[src/rtl/color_marker_classifier_pkg.sv]
// Shared types and helpers for the colour-marker classifier: colour codes,
// coordinate widths, pipeline stage records and window field slicing.
package object_pkg;

   localparam int NUM_COLORS = 4;
   localparam int X_W        = 10;
   localparam int Y_W        = 9;

   localparam logic [1:0] COLOR_A = 2'd0;
   localparam logic [1:0] COLOR_B = 2'd1;
   localparam logic [1:0] COLOR_C = 2'd2;
   localparam logic [1:0] COLOR_D = 2'd3;

   // Stage-1 record: raw per-window matches plus the pixel's position.
   typedef struct packed {
      logic [NUM_COLORS-1:0] match;
      logic [X_W-1:0]        x;
      logic [Y_W-1:0]        y;
      logic                  vs;
   } s1_t;

   // Encoded candidate presented to the output/hit-cap stage.
   typedef struct packed {
      logic           hit;
      logic [1:0]     col;
      logic [X_W-1:0] x;
      logic [Y_W-1:0] y;
      logic           vs;
   } cand_t;

   function automatic logic [7:0] cr_min(input logic [31:0] win);
      return win[31:24];
   endfunction

   function automatic logic [7:0] cr_max(input logic [31:0] win);
      return win[23:16];
   endfunction

   function automatic logic [7:0] cb_min(input logic [31:0] win);
      return win[15:8];
   endfunction

   function automatic logic [7:0] cb_max(input logic [31:0] win);
      return win[7:0];
   endfunction

endpackage

[src/rtl/color_window_match.sv]
// Inclusive Cr/Cb compare of one pixel against one packed colour window.
module color_window_match
   import object_pkg::*;
(
   input  logic [31:0] win,
   input  logic [7:0]  cr,
   input  logic [7:0]  cb,
   output logic        hit
);

   assign hit = (cr >= cr_min(win)) && (cr <= cr_max(win)) &&
                (cb >= cb_min(win)) && (cb <= cb_max(win));

endmodule

[src/rtl/color_marker_classifier.sv]
// Classifies the YCrCb pixel stream against four colour windows and reports
// matching pixel coordinates. Optional run-length filter: define RUN_FILTER_EN.
module color_marker_classifier
   import object_pkg::*;
#(
   parameter logic [31:0] WIN0     = 32'h00000000,
   parameter logic [31:0] WIN1     = 32'h00000000,
   parameter logic [31:0] WIN2     = 32'h00000000,
   parameter logic [31:0] WIN3     = 32'h00000000,
   parameter logic [7:0]  Y_MIN    = 8'd32,
   parameter logic [7:0]  MAX_HITS = 8'd255,
   parameter int          RUN_LEN  = 3
)(
   input  logic           clk,
   input  logic           reset,
   input  logic           pixel_valid,
   input  logic [7:0]     luma,
   input  logic [7:0]     cr,
   input  logic [7:0]     cb,
   input  logic           hsync,
   input  logic           vsync,
   output logic [1:0]     color,
   output logic [X_W-1:0] interesting_x,
   output logic [Y_W-1:0] interesting_y,
   output logic           interesting_flag,
   output logic           frame_flag
);

   localparam logic [NUM_COLORS-1:0][31:0] WINS = {WIN3, WIN2, WIN1, WIN0};

   logic [X_W-1:0]                x;
   logic [Y_W-1:0]                y;
   logic                          vs_d;
   logic                          synced;
   logic [NUM_COLORS-1:0]         win_hit;
   s1_t                           s1;
   logic                          enc_hit;
   logic [1:0]                    enc_col;
   cand_t                         fin;
   logic [NUM_COLORS-1:0][7:0]    hit_cnt;
   logic                          flag_ok;

   for (genvar k = 0; k < NUM_COLORS; k++) begin : g_win
      color_window_match u_match (
         .win (WINS[k]),
         .cr  (cr),
         .cb  (cb),
         .hit (win_hit[k])
      );
   end

   // hsync wins over pixel_valid so a pixel on the hsync cycle keeps its x.
   always_ff @(posedge clk) begin
      if (reset || vsync) begin
         x <= '0;
         y <= '0;
      end else if (hsync) begin
         x <= '0;
         if (y != '1) y <= y + 1'b1;
      end else if (pixel_valid && x != '1) begin
         x <= x + 1'b1;
      end
   end

   always_ff @(posedge clk) begin
      if (reset) begin
         vs_d   <= 1'b0;
         synced <= 1'b0;
      end else begin
         vs_d <= vsync;
         if (vs_d && !vsync) synced <= 1'b1;
      end
   end

   always_ff @(posedge clk) begin
      if (reset) begin
         s1 <= '0;
      end else begin
         s1.match <= (pixel_valid && !vsync && luma >= Y_MIN) ? win_hit : '0;
         s1.x     <= x;
         s1.y     <= y;
         s1.vs    <= vsync;
      end
   end

   // Lowest window index wins on overlap.
   always_comb begin
      enc_hit = |s1.match;
      enc_col = COLOR_A;
      for (int k = NUM_COLORS - 1; k >= 0; k--)
         if (s1.match[k]) enc_col = 2'(k);
   end

`ifdef RUN_FILTER_EN
   localparam logic [2:0] RUN_THR = 3'(RUN_LEN);

   logic       s1_vld;
   logic       s1_hs;
   logic [2:0] run_cnt;
   logic [2:0] run_nx;
   logic [1:0] run_col;
   cand_t      s2;

   always_ff @(posedge clk) begin
      if (reset) begin
         s1_vld <= 1'b0;
         s1_hs  <= 1'b0;
      end else begin
         s1_vld <= pixel_valid && !vsync;
         s1_hs  <= hsync;
      end
   end

   // Idle cycles leave the run alone; only valid pixels extend or break it.
   always_comb begin
      run_nx = run_cnt;
      if (s1_vld) begin
         if (!enc_hit)
            run_nx = '0;
         else if (run_cnt != '0 && enc_col == run_col)
            run_nx = (run_cnt == 3'd7) ? run_cnt : run_cnt + 3'd1;
         else
            run_nx = 3'd1;
      end
   end

   always_ff @(posedge clk) begin
      if (reset) begin
         run_cnt <= '0;
         run_col <= '0;
         s2      <= '0;
      end else begin
         run_cnt <= (s1_hs || s1.vs) ? 3'd0 : run_nx;
         if (enc_hit) run_col <= enc_col;
         s2.hit  <= enc_hit && (run_nx >= RUN_THR);
         s2.col  <= enc_col;
         s2.x    <= s1.x;
         s2.y    <= s1.y;
         s2.vs   <= s1.vs;
      end
   end

   assign fin = s2;
`else
   always_comb begin
      fin.hit = enc_hit;
      fin.col = enc_col;
      fin.x   = s1.x;
      fin.y   = s1.y;
      fin.vs  = s1.vs;
   end
`endif

   assign flag_ok = fin.hit && synced && (hit_cnt[fin.col] < MAX_HITS);

   // Counters clear on the same edge frame_flag rises; no candidate can hit then.
   always_ff @(posedge clk) begin
      if (reset) begin
         color            <= '0;
         interesting_x    <= '0;
         interesting_y    <= '0;
         interesting_flag <= 1'b0;
         frame_flag       <= 1'b0;
         hit_cnt          <= '0;
      end else begin
         frame_flag       <= fin.vs;
         interesting_flag <= flag_ok;
         if (flag_ok) begin
            color         <= fin.col;
            interesting_x <= fin.x;
            interesting_y <= fin.y;
         end
         for (int k = 0; k < NUM_COLORS; k++) begin
            if (fin.vs && !frame_flag)
               hit_cnt[k] <= '0;
            else if (flag_ok && fin.col == 2'(k))
               hit_cnt[k] <= hit_cnt[k] + 8'd1;
         end
      end
   end

endmodule

[config.mk]
export PLATFORM = ihp-sg13g2
export DESIGN_NAME = color_marker_classifier
export DESIGN_NICKNAME = d
export VERILOG_FILES = /design/src/rtl/color_marker_classifier_pkg.sv /design/src/rtl/color_window_match.sv /design/src/rtl/color_marker_classifier.sv
export SDC_FILE = /design/constraint.sdc
export NUM_CORES = 1
export LEC_CHECK = 0
export BUFFER_PORTS_ARGS = -buffer_cell sg13g2_buf_2
export CORE_MARGIN = 20
export CORE_UTILIZATION = 44
export CTS_CLUSTER_DIAMETER = 80
export DETAILED_ROUTE_END_ITERATION = 16
export GPL_TIMING_DRIVEN = 0
export PLACE_DENSITY_LB_ADDON = 0.08
export RECOVER_POWER = 25
export SYNTH_ARGS = -nofsm -noshare
export SYNTH_HDL_FRONTEND = slang
export SYNTH_SLANG_ARGS = --single-unit
[constraint.sdc]
create_clock -name clk -period 1.2 [get_ports clk]
set_clock_uncertainty 0.1 [all_clocks]
set_input_delay 0.12 -clock clk [delete_from_list [all_inputs] [get_ports clk]]
set_output_delay 0.12 -clock clk [all_outputs]
set_load 0.03 [all_outputs]
==> qor.yml, run 1 <==
status: "finished, violations left"
failed_checks: "max-fanout violations"
power.leakage_nw: 342
route.vias.total: 2460
fp.dieArea_sq_mm: 0.0232
htree_levels: 4
data_arrival_time_of_the_critical_path_ns: 1.28
coreArea_sq_mm: 0.0123
fillers: 652
busiest_layer: "Metal2"
critical-path-max-stage-delay_ns: 0.40
peakVddDrop_uv: 5980
fmax_mhz: 847
sequentialPowerShare_pct: 63.8
antenna_cells_inserted: 0
clock_power_share_pct: 33.4
drc: 0
grt_max_degree: 17
wire_length_of_the_first_global_routing_pass_microns: 15500
grt_setup_unrepaired: "false"
dpl_cell_area_sq_mm: 0.00654
multi_input_comb_area_sq_mm: 0.00194
maxSlewHeadroom_pct: 90.9
report.power.total_mw: 4.98
area_growth_syn_to_layout_pct: 32.3
num_io_pins: 52
cts_inserted_buffers: 17
final_area_sq_mm: 0.00735
ys_types: 27
groute.usage.overall_pct: 5.89
final_period_minus_worst_setup_slack_ns: 1.18
grt_antenna_before_repair: 0
cts_tree: "built"
setup-tns-final_ns: 0
most_used_standard_cell_by_instance_count_after_synthesis: "sg13g2_dfrbpq_1"
max_slew.worst_pin.slew_ns: 0.228
tapCellCount: 0
power_density_mw_per_mm2: 677
worstPathRequired_ns: 1.30
avgViaCountPerCell: 5.09
yosysTopAreaCellShare_pct: 61.7
worst_setup_path_start_kind: "primary input"
cts.root.buffer_cell: "sg13g2_buf_4"
dp_hpwl_microns: 7020
synth_seq_cells: 70
fanout_violations: 1
post-route-worst-setup-slack_ns: 0.0199
nets: 504
hold_path.class: "in -> reg"
cap_viol_max_count: 0
power.share.switching_pct: 14.4
worst-setup-path-type: "in -> reg"
hold_viol: 0
drtAntennaViolNets: 0
numPortBuffers: 43
finalMaxSlewViolations: 0
drive_above_1_share_pct: 16.1
setup_viol: 0
router_iterations_before_antenna_repair: 4
post_synthesis_sequential_area_ratio_pct: 61.7
area.sequential_sq_mm: 0.00344
finalWeightedCongestion: 0.603
crit_chain: "dlygate4sd3_1 > buf_2 > nor4_1 > dlygate4sd3_1 > and4_1"
drt-wirelength-per-cell_microns: 19.8
grt_util_metal4_pct: 0
library_cell_with_the_largest_summed_area_after_synthesis: "sg13g2_dfrbpq_1"
num_rows: 29
dp_cells: 434
synth.top_cells.by_area: "sg13g2_dfrbpq_1 62%, sg13g2_nand2_1 6.4%, sg13g2_a21oi_1 6.0%, sg13g2_nor2_1 3.8%, sg13g2_nor2b_1 3.6%"
clockBufferDepth: 2
first_global_vias: 2536
synthesis.area_sq_mm: 0.00556
dp_worst_setup_slack_ns: -0.187
power.switching_uw: 716
clock_sink_count: 70
crit_path_frequent_cell: "sg13g2_dlygate4sd3_1"
gr-usage-metal3_pct: 8.94
crit_path_top_delay_cell: "sg13g2_dlygate4sd3_1"
die_h_microns: 152
start_util_pct: 45.3
post_layout_nonfiller_instances: 483
synth.top_cells.by_count: "70 x sg13g2_dfrbpq_1, 49 x sg13g2_nand2_1, 37 x sg13g2_a21oi_1"
intPower_mw: 4.26
grtUsagemetal2_pct: 15.4
synthesis.area_per_instance_sq_um: 17.9
cts.reportedPaths.clkPinSlew_ns: 0.03
die_w_microns: 152
type_of_destination_of_the_critical_path: "flop"
clock_latency_of_the_later_clocked_register_in_the_worst_skew_pair_ns: 0.33
postRouteWirelength_microns: 9550
period_share_pct: 98.3
ys_flop_type: "sg13g2_dfrbpq_1"
comb_power_share_pct: 2.8
postSynthCellCount: 310
drt_iter0_drc: 112
grt_overflow: 0
cp_max_fo: 1
ys.warnings.count: 1
## stage by stage
stage          utilization (%)  hold slack [ns]
2_1_floorplan                -            0.112
3_3_place_gp              52.7            0.166
3_5_place_dp              53.3            0.158
4_1_cts                   59.5          0.00630
5_1_grt                   60.0           0.0541
6_report                  60.0           0.0367
## worst paths after layout
check,from,end,slack (ns),cells past startpoint
setup / recovery,cr[6],s1[20],0.02,5
hold / removal,reset,interesting_x[2],0.04,3
setup reg to reg,hit_cnt[6],interesting_x[0],0.09,6
hold reg to reg,fin[11],interesting_x[1],0.17,2
## metal layers
metal   wire length [microns]  share of wire [%]  up-vias
Metal5                      0                  0        -
Metal4                     97                1.0        0
Metal3                   4130                 43       23
Metal2                   5320                 56     1058
Metal1                      -                  -     1379
## critical path: cells and delay by family
kind	cells	cell delay, ns
buffers and inverters	3	0.85
and+or+nand+nor	2	0.31
## area by class of cell
| type | instances | share of cell area (%) |
|---|---|---|
| Tie cell | 72 | 7.11 |
| Timing Repair Buffer | 76 | 11.3 |
| Multi-Input combinational cell | 212 | 26.4 |
| Clock inverter | 10 | 0.740 |
| Buffer | 13 | 1.41 |
| Inverter | 13 | 0.962 |
| Sequential cell | 70 | 46.8 |
| Clock buffer | 17 | 5.33 |
## state kept, by name, summed over array words and instances (netlist names), 8 cells and up
register       cells
fin               20
hit_cnt            8
interesting_x     10
interesting_y      9
x                 10
y                  9
## cells in the final DEF (no fill, tap or decap), types with 3 or more instances in the layout
cell type,n
sg13g2_buf_4,3
sg13g2_and2_1,3
sg13g2_dfrbpq_1,65
sg13g2_a21oi_1,37
sg13g2_buf_8,18
sg13g2_nor2b_1,22
sg13g2_dlygate4sd3_1,17
sg13g2_nand3_1,9
sg13g2_buf_1,20
sg13g2_mux2_1,4
sg13g2_tiehi,70
sg13g2_inv_1,23
sg13g2_nor3_1,18
sg13g2_nand2_1,49
sg13g2_nand4_1,7
sg13g2_nor4_1,5
sg13g2_o21ai_1,7
sg13g2_buf_2,48
sg13g2_and4_1,8
sg13g2_nor2_1,28
sg13g2_dfrbpq_2,5
## cell families after synthesis
| logic type | count (synthesis) | share of synthesized area [%] |
|---|---|---|
| buf+inv | 26 | 3.17 |
| simple gates | 159 | 25.1 |
| mux | 4 | 1.31 |
| compound gates | 49 | 8.42 |
| other cells | 2 | 0.261 |
| flops | 70 | 61.7 |
## power groups by stage
| stage | Sequential [mW] | Clock [mW] | Combinational, mW |
|---|---|---|---|
| global placement | 3.20 | 0 | 0.0976 |
| global route | 3.17 | 1.78 | 0.158 |
| CTS | 3.17 | 1.70 | 0.137 |
| detailed placement | 3.20 | 0 | 0.105 |
| finish | 3.17 | 1.66 | 0.141 |
| floorplan | 3.20 | 0 | 0.0588 |
## what timing repair did
item | in CTS | in global routing
pin swaps | 2 | 4
hold endpoints to repair | 9 | 0
hold buffers | 17 | 0
setup buffers | 1 | 4
gates resized for setup | 7 | 9
endpoints found under the setup margin | 16 | 20
Power figures use the tool's default switching activity.
==> run 2, diff against run 1 <==
--- a/config.mk
+++ b/config.mk
@@ -5,6 +5,7 @@
 export SDC_FILE = /design/constraint.sdc
 export NUM_CORES = 1
 export LEC_CHECK = 0
+export ABC_AREA = 1
 export BUFFER_PORTS_ARGS = -buffer_cell sg13g2_buf_2
 export CORE_MARGIN = 20
 export CORE_UTILIZATION = 44
==> qor.yml, run 2 <==
drt-wirelength-per-cell_microns: 18.2  # was 19.8 microns
grt_setup_unrepaired: "true"  # was false
power.leakage_nw: 318  # was 342 nW
tapCellCount: 0  # unchanged
grt_antenna_before_repair: 0  # unchanged
first_global_vias: 2670  # was 2536
cts_tree: "built"  # unchanged
coreArea_sq_mm: 0.0124  # was 0.0123 sq mm
area.sequential_sq_mm: 0.00344  # about the same
postSynthCellCount: 331  # was 310
final_area_sq_mm: 0.00814  # was 0.00735 sq mm
area_growth_syn_to_layout_pct: 45.0  # was 32.3%
source_of_the_worst_register_to_register_timing_path: "x[1]"  # was hit_cnt[6]
power_density_mw_per_mm2: 616  # was 677 mW/mm^2
data_arrival_time_of_the_critical_path_ns: 1.38  # was 1.28 ns
route.vias.total: 2591  # was 2460
library_cell_with_the_largest_summed_area_after_synthesis: "sg13g2_dfrbpq_1"  # unchanged
die_w_microns: 153  # was 152 microns
worstHoldStart: "vsync"  # was reset
antenna_cells_inserted: 0  # unchanged
router_iterations_before_antenna_repair: 4  # unchanged
cts.reportedPaths.clkPinSlew_ns: 0.03  # about the same
holdPathEnd: "x[1]"  # was interesting_x[2]
worstPathRequired_ns: 1.30  # about the same
avgViaCountPerCell: 4.71  # was 5.09
final_core_utilization_pct: 65.9  # was 60.0%
maxSlewHeadroom_pct: 88.5  # was 90.9%
final_period_minus_worst_setup_slack_ns: 1.28  # was 1.18 ns
clockBufferDepth: 2  # unchanged
finalMaxSlewViolations: 0  # unchanged
groute.usage.overall_pct: 5.89  # about the same
num_io_pins: 52  # unchanged
nets: 571  # was 504
drt_iter0_drc: 113  # was 112
final_cell_mix: "70 x sg13g2_tiehi, 63 x sg13g2_dfrbpq_1, 59 x sg13g2_inv_1, 59 x sg13g2_buf_1, 44 x sg13g2_buf_2"  # was 70 x sg13g2_tiehi, 65 x sg13g2_dfrbpq_1, 49 x sg13g2_nand2_1
cp_max_fo: 6  # was 1
fmax_mhz: 780  # was 847 MHz
fillers: 610  # was 652
finalWeightedCongestion: 0.556  # was 0.603
clock_latency_of_the_later_clocked_register_in_the_worst_skew_pair_ns: 0.33  # about the same
drc: 0  # unchanged
hold_path_depth: 6  # was 3
failed_checks: "max-fanout violations, negative setup slack"  # was max-fanout violations
synthesis.area_sq_mm: 0.00562  # was 0.00556 sq mm
multi_input_comb_area_sq_mm: 0.00187  # was 0.00194 sq mm
postRouteWirelength_microns: 10000  # was 9550 microns
grt_max_degree: 17  # unchanged
start_util_pct: 45.4  # was 45.3%
die_h_microns: 153  # was 152 microns
ys_types: 26  # was 27
cts_inserted_buffers: 17  # unchanged
regToRegSetupSlack_ns: -0.08  # was 0.09 ns
crit_reg_reg_endpoint: "x[0]"  # was interesting_x[0]
type_of_destination_of_the_critical_path: "flop"  # unchanged
largest_register_ff_count: 20  # unchanged
dp_hpwl_microns: 6760  # was 7020 microns
dr_wl_metal3_microns: 4420  # was 4130 microns
drtAntennaViolNets: 0  # unchanged
max_slew.worst_pin.slew_ns: 0.288  # was 0.228 ns
synthesis.area_per_instance_sq_um: 17.0  # was 17.9 sq um
report.power.total_mw: 5.02  # was 4.98 mW
htree_levels: 4  # unchanged
drive_above_1_share_pct: 24.5  # was 16.1%
synth_seq_cells: 70  # unchanged
final_common_cell: "sg13g2_tiehi"  # unchanged
status: "finished, violations left"  # unchanged
ys_flop_type: "sg13g2_dfrbpq_1"  # unchanged
post_synthesis_sequential_area_ratio_pct: 61.0  # was 61.7%
cts.root.buffer_cell: "sg13g2_buf_4"  # unchanged
metal2_length_microns: 5440  # was 5320 microns
worst-setup-path-type: "reg -> reg"  # was in -> reg
most_used_standard_cell_by_instance_count_after_synthesis: "sg13g2_dfrbpq_1"  # unchanged
top_layer: "Metal4"  # unchanged
total_length_of_routed_metal4_wires_microns: 133  # was 97 microns
synth.top_cells.by_count: "70 x sg13g2_dfrbpq_1, 51 x sg13g2_inv_1, 40 x sg13g2_a21oi_1"  # was 70 x sg13g2_dfrbpq_1, 49 x sg13g2_nand2_1, 37 x sg13g2_a21oi_1
wire_length_of_the_first_global_routing_pass_microns: 15800  # was 15500 microns
period_share_pct: 107  # was 98.3%
setup_viol: 34  # was 0
synth.top_cells.by_area: "sg13g2_dfrbpq_1 61%, sg13g2_a21oi_1 6.5%, sg13g2_nor2_1 5.0%, sg13g2_inv_1 4.9%, sg13g2_nand2_1 3.9%"  # was sg13g2_dfrbpq_1 62%, sg13g2_nand2_1 6.4%, sg13g2_a21oi_1 6.0%, sg13g2_nor2_1 3.8%, sg13g2_nor2b_1 3.6%
fp.dieArea_sq_mm: 0.0234  # was 0.0232 sq mm
worst_setup_path_start_kind: "flop"  # was primary input
clock_sink_count: 70  # unchanged
yosysTopAreaCellShare_pct: 61.0  # was 61.7%
dpl_cell_area_sq_mm: 0.00659  # was 0.00654 sq mm
ys.warnings.count: 1  # unchanged
hold_viol: 0  # unchanged
num_rows: 29  # unchanged
hold_path.class: "in -> reg"  # unchanged
cap_viol_max_count: 0  # unchanged
r2r.worst_path.cells: 10  # was 6
post-route-worst-setup-slack_ns: -0.0823  # was 0.0199 ns
peakVddDrop_uv: 4900  # was 5980 uV
fanout_violations: 1  # unchanged
numPortBuffers: 43  # unchanged
grt_overflow: 0  # unchanged
-- run 2: changes by cell type after synthesis, sizes merged, moves of 7 or more --
cell / before / now
nor3: 20 / 11
inv: 13 / 53
nand2: 49 / 36
o21ai: 7 / 22
nor2: 29 / 44
nor2b: 22 / 11
and4: 8 / 1
-- run 2: worst max-delay path, cell delays in order (launching register included) --
cell	delay, ns
sg13g2_dfrbpq_2	0.20
sg13g2_nand2_2	0.07
sg13g2_nor2b_2	0.05
sg13g2_nand3_1	0.12
sg13g2_nor3_2	0.11
sg13g2_nand3_1	0.12
sg13g2_buf_4	0.10
sg13g2_buf_8	0.08
sg13g2_nand2_2	0.07
sg13g2_nand2_1	0.06
sg13g2_a21oi_1	0.08
-- run 2: metrics by stage --
stage                     hold WS, ns  setup slack (ns)  setup TNS [ns]  instances
after detailed placement        0.161            -0.286           -6.16        454
final                          0.0161           -0.0823           -1.07        550
after global routing           0.0250            -0.160           -4.87        550
after floorplan                 0.112            0.0833               0        401
after CTS                     0.00838           -0.0996           -1.23        520
after global placement          0.162           -0.0820          -0.664        444
-- run 2: where the power goes --
part	internal (mW)	switching, mW	total (mW)
combinational	0.0729	0.0943	0.167
sequential	3.17	0.00378	3.17
clock	1.03	0.648	1.68
total	4.27	0.746	5.02
-- run 2: cell families (layout without fill, tap and decap cells) --
group | count (synthesis) | count (layout) | synth area share [%]
AO/OA/AOI/OAI | 63 | 63 | 10.3
XOR/XNOR | 6 | 6 | 1.55
buffers and inverters | 67 | 216 | 8.07
flip-flops | 70 | 70 | 61.0
other | 2 | 72 | 0.258
AND/OR/NAND/NOR | 123 | 123 | 18.8
-- run 2: what timing repair did --
action                     in CTS  in global routing
hold buffers                   18                  0
pin swaps                      20                 23
hold endpoints to repair       24                  0
setup buffers                  21                 32
gates cloned                    0                  0
resized for setup              43                 28
setup endpoints to repair      44                 47
-- run 2: how the worst max path moves through the flow --
| stage | startpoint | to | cells past startpoint |
|---|---|---|---|
| 2_1_floorplan | x[0] | x[0] | 9 |
| 3_3_place_gp | x[0] | x[4] | 9 |
| 3_5_place_dp | x[0] | x[5] | 10 |
| 4_1_cts | x[0] | x[6] | 11 |
| 5_1_grt | x[1] | x[6] | 10 |
| 6_report | x[1] | x[0] | 10 |
-- run 2: final cells by class --
cell class / count / area share, %
Timing Repair Buffer: 122 / 16.3
Inverter: 53 / 3.77
Buffer: 14 / 2.85
Tie cell: 72 / 6.42
Clock buffer: 17 / 4.81
Sequential cell: 70 / 42.3
Clock inverter: 10 / 0.668
Multi-Input combinational cell: 192 / 22.9
-- run 2: per-layer routing --
| layer | GRT usage (%) | vias to the layer above |
|---|---|---|
| Metal1 | - | 1468 |
| Metal2 | 14.7 | 1097 |
| Metal3 | 9.50 | 26 |
| Metal4 | 0 | 0 |
| Metal5 | 0 | - |
==> run 3, diff against run 2 <==
--- a/config.mk
+++ b/config.mk
@@ -6,7 +6,7 @@
 export NUM_CORES = 1
 export LEC_CHECK = 0
 export ABC_AREA = 1
-export BUFFER_PORTS_ARGS = -buffer_cell sg13g2_buf_2
+export BUFFER_PORTS_ARGS = -buffer_cell sg13g2_buf_4
 export CORE_MARGIN = 20
 export CORE_UTILIZATION = 44
 export CTS_CLUSTER_DIAMETER = 80
==> constraint.sdc (replaced) <==
create_clock -name clk -period 1.2 [get_ports clk]
set_clock_uncertainty 0.1 [all_clocks]
set_input_delay 0.12 -clock clk [delete_from_list [all_inputs] [get_ports clk]]
set_output_delay 0.12 -clock clk [all_outputs]
set_load 0.01 [all_outputs]
==> qor.yml, run 3 (synthesis gave the netlist of run 2 again) <==
hold_viol: 0  # unchanged
crit_path_top_delay_cell: "sg13g2_dfrbpq_2"  # unchanged
holdPathEnd: "s1[20]"  # was x[1]
largest_register_ff_count: 20  # unchanged
comb_power_share_pct: 3.6  # was 3.3%
die_w_microns: 153  # unchanged
final_area_sq_mm: 0.00835  # was 0.00814 sq mm
final_common_cell: "sg13g2_tiehi"  # unchanged
cp_max_fo: 3  # was 6
critical-path-max-stage-delay_ns: 0.20  # about the same
period_share_pct: 108  # was 107%
type_of_destination_of_the_critical_path: "flop"  # unchanged
drt_iter0_drc: 115  # was 113
finalMaxSlewViolations: 0  # unchanged
hold_path.class: "in -> reg"  # unchanged
final_period_minus_worst_setup_slack_ns: 1.30  # was 1.28 ns
max_slew.worst_pin.slew_ns: 0.299  # was 0.288 ns
numPortBuffers: 43  # unchanged
area_growth_syn_to_layout_pct: 48.7  # was 45.0%
route.vias.total: 2604  # was 2591
tapCellCount: 0  # unchanged
num_rows: 29  # unchanged
num_io_pins: 52  # unchanged
crit_reg_reg_endpoint: "x[8]"  # was x[0]
cap_viol_max_count: 0  # unchanged
data_arrival_time_of_the_critical_path_ns: 1.40  # was 1.38 ns
peakVddDrop_uv: 4040  # was 4900 uV
cts.root.buffer_cell: "sg13g2_buf_4"  # unchanged
drtAntennaViolNets: 0  # unchanged
grt_antenna_before_repair: 0  # unchanged
hold_path_depth: 5  # was 6
postRouteWirelength_microns: 10300  # was 10000 microns
grt_util_metal4_pct: 0  # unchanged
fp.dieArea_sq_mm: 0.0234  # unchanged
fillers: 585  # was 610
worst_setup_path_start_kind: "flop"  # unchanged
groute.usage.overall_pct: 6.11  # was 5.89%
die_h_microns: 153  # unchanged
avgViaCountPerCell: 4.79  # was 4.71
busiest_layer: "Metal2"  # unchanged
coreArea_sq_mm: 0.0124  # unchanged
cts.reportedPaths.clkPinSlew_ns: 0.04  # was 0.03 ns
status: "finished, violations left"  # unchanged
fanout_violations: 1  # unchanged
wire_length_of_the_first_global_routing_pass_microns: 16000  # was 15800 microns
htree_levels: 4  # unchanged
setup_viol: 31  # was 34
worstHoldStart: "reset"  # was vsync
power_density_mw_per_mm2: 602  # was 616 mW/mm^2
grt_overflow: 0  # unchanged
power.switching_uw: 745  # was 746 uW
grt_max_degree: 17  # unchanged
clockBufferDepth: 2  # unchanged
start_util_pct: 45.4  # unchanged
post_layout_nonfiller_instances: 544  # was 550
cts_tree: "built"  # unchanged
fmax_mhz: 772  # was 780 MHz
dp_cells: 454  # unchanged
source_of_the_worst_register_to_register_timing_path: "x[1]"  # unchanged
finalHoldWorstSlack_ns: 0.0197  # was 0.0161 ns
worstPathRequired_ns: 1.31  # was 1.30 ns
final_core_utilization_pct: 67.6  # was 65.9%
first_global_vias: 2653  # was 2670
nets: 565  # was 571
finalWeightedCongestion: 0.553  # was 0.556
r2r.worst_path.cells: 9  # was 10
antenna_cells_inserted: 0  # unchanged
drive_above_1_share_pct: 23.5  # was 24.5%
intPower_mw: 4.29  # was 4.27 mW
post-route-worst-setup-slack_ns: -0.0954  # was -0.0823 ns
drc: 0  # unchanged
router_iterations_before_antenna_repair: 4  # unchanged
regToRegSetupSlack_ns: -0.1  # was -0.08 ns
dp_hpwl_microns: 6920  # was 6760 microns
drt-wirelength-per-cell_microns: 19.0  # was 18.2 microns
crit_chain: "nand2_2 > buf_1 > buf_8 > nor3_2 > nand4_1 > nor2_2 > nand3_1 > nor2_1 > nor3_1"  # was nand2_2 > nor2b_2 > nand3_1 > nor3_2 > nand3_1 > buf_4 > buf_8 > nand2_2 > nand2_1 > a21oi_1
maxSlewHeadroom_pct: 88.1  # was 88.5%
gr-usage-metal3_pct: 9.59  # was 9.50%
clock_sink_count: 70  # unchanged
worst-setup-path-type: "reg -> reg"  # unchanged
power.leakage_nw: 315  # was 318 nW
clock_power_share_pct: 33.3  # was 33.4%
sequentialPowerShare_pct: 63.1  # was 63.2%
dpl_cell_area_sq_mm: 0.00682  # was 0.00659 sq mm
final_cell_mix: "70 x sg13g2_tiehi, 63 x sg13g2_dfrbpq_1, 61 x sg13g2_inv_1"  # was 70 x sg13g2_tiehi, 63 x sg13g2_dfrbpq_1, 59 x sg13g2_inv_1, 59 x sg13g2_buf_1, 44 x sg13g2_buf_2
grtUsagemetal2_pct: 15.6  # was 14.7%
cts_inserted_buffers: 17  # unchanged
grt_setup_unrepaired: "true"  # unchanged
clock_latency_of_the_later_clocked_register_in_the_worst_skew_pair_ns: 0.34  # was 0.33 ns
failed_checks: "max-fanout violations, negative setup slack"  # unchanged
power.share.switching_pct: 14.8  # was 14.9%
[run 3: cell count changes in the layout (fill, tap and decap cells not counted), sizes merged]
cell | before | now
buf | 135 | 122
dlygate4sd2 | 0 | 7
[run 3: metrics by stage]
step	setup WS [ns]	setup TNS [ns]	total power, mW
floorplan	0.0833	0	3.27
global placement	-0.0792	-0.629	3.33
detailed placement	-0.282	-5.48	3.33
CTS	-0.101	-0.753	5.05
global route	-0.183	-4.36	5.19
finish	-0.0954	-0.967	5.03
[run 3: worst max path at each step]
stage,depth (start not counted),from,end
floorplan,9,x[0],x[0]
global placement,9,x[0],x[4]
detailed placement,10,x[0],x[4]
CTS,10,x[0],x[4]
global route,10,x[1],x[5]
finish,9,x[1],x[8]
[run 3: per-layer routing]
metal   routed length (microns)  vias up
Metal1                        -     1458
Metal2                     5740     1117
Metal3                     4510       25
Metal4                       89        4
Metal5                        9        -
[run 3: worst max-delay path: cells and delay by family (launching register included)]
family	cells	cell delay (ns)
simple gates	7	0.69
flops	1	0.20
buf+inv	2	0.17
[run 3: timing repair]
item	CTS	global route
gates resized for setup	35	39
setup buffers	19	26
pin swaps	16	29
hold endpoints to repair	26	0
setup endpoints to repair	39	46
hold buffers	19	0
[run 3: final cells by class]
class	count	area, sq um	area share (%)
multi-input combinational	192	1870	22.4
timing repair buffer	116	1540	18.5
inverter	53	296	3.54
buffer	14	232	2.78
clock inverter	10	54.4	0.652
sequential	70	3440	41.2
clock buffer	17	392	4.69
tie	72	523	6.26
[run 3: power groups by stage]
stage / registers, mW / logic, mW / clock network [mW]
floorplan: 3.20 / 0.0691 / 0
global placement: 3.20 / 0.124 / 0
detailed placement: 3.20 / 0.130 / 0
CTS: 3.17 / 0.167 / 1.71
global route: 3.17 / 0.202 / 1.82
finish: 3.17 / 0.182 / 1.68
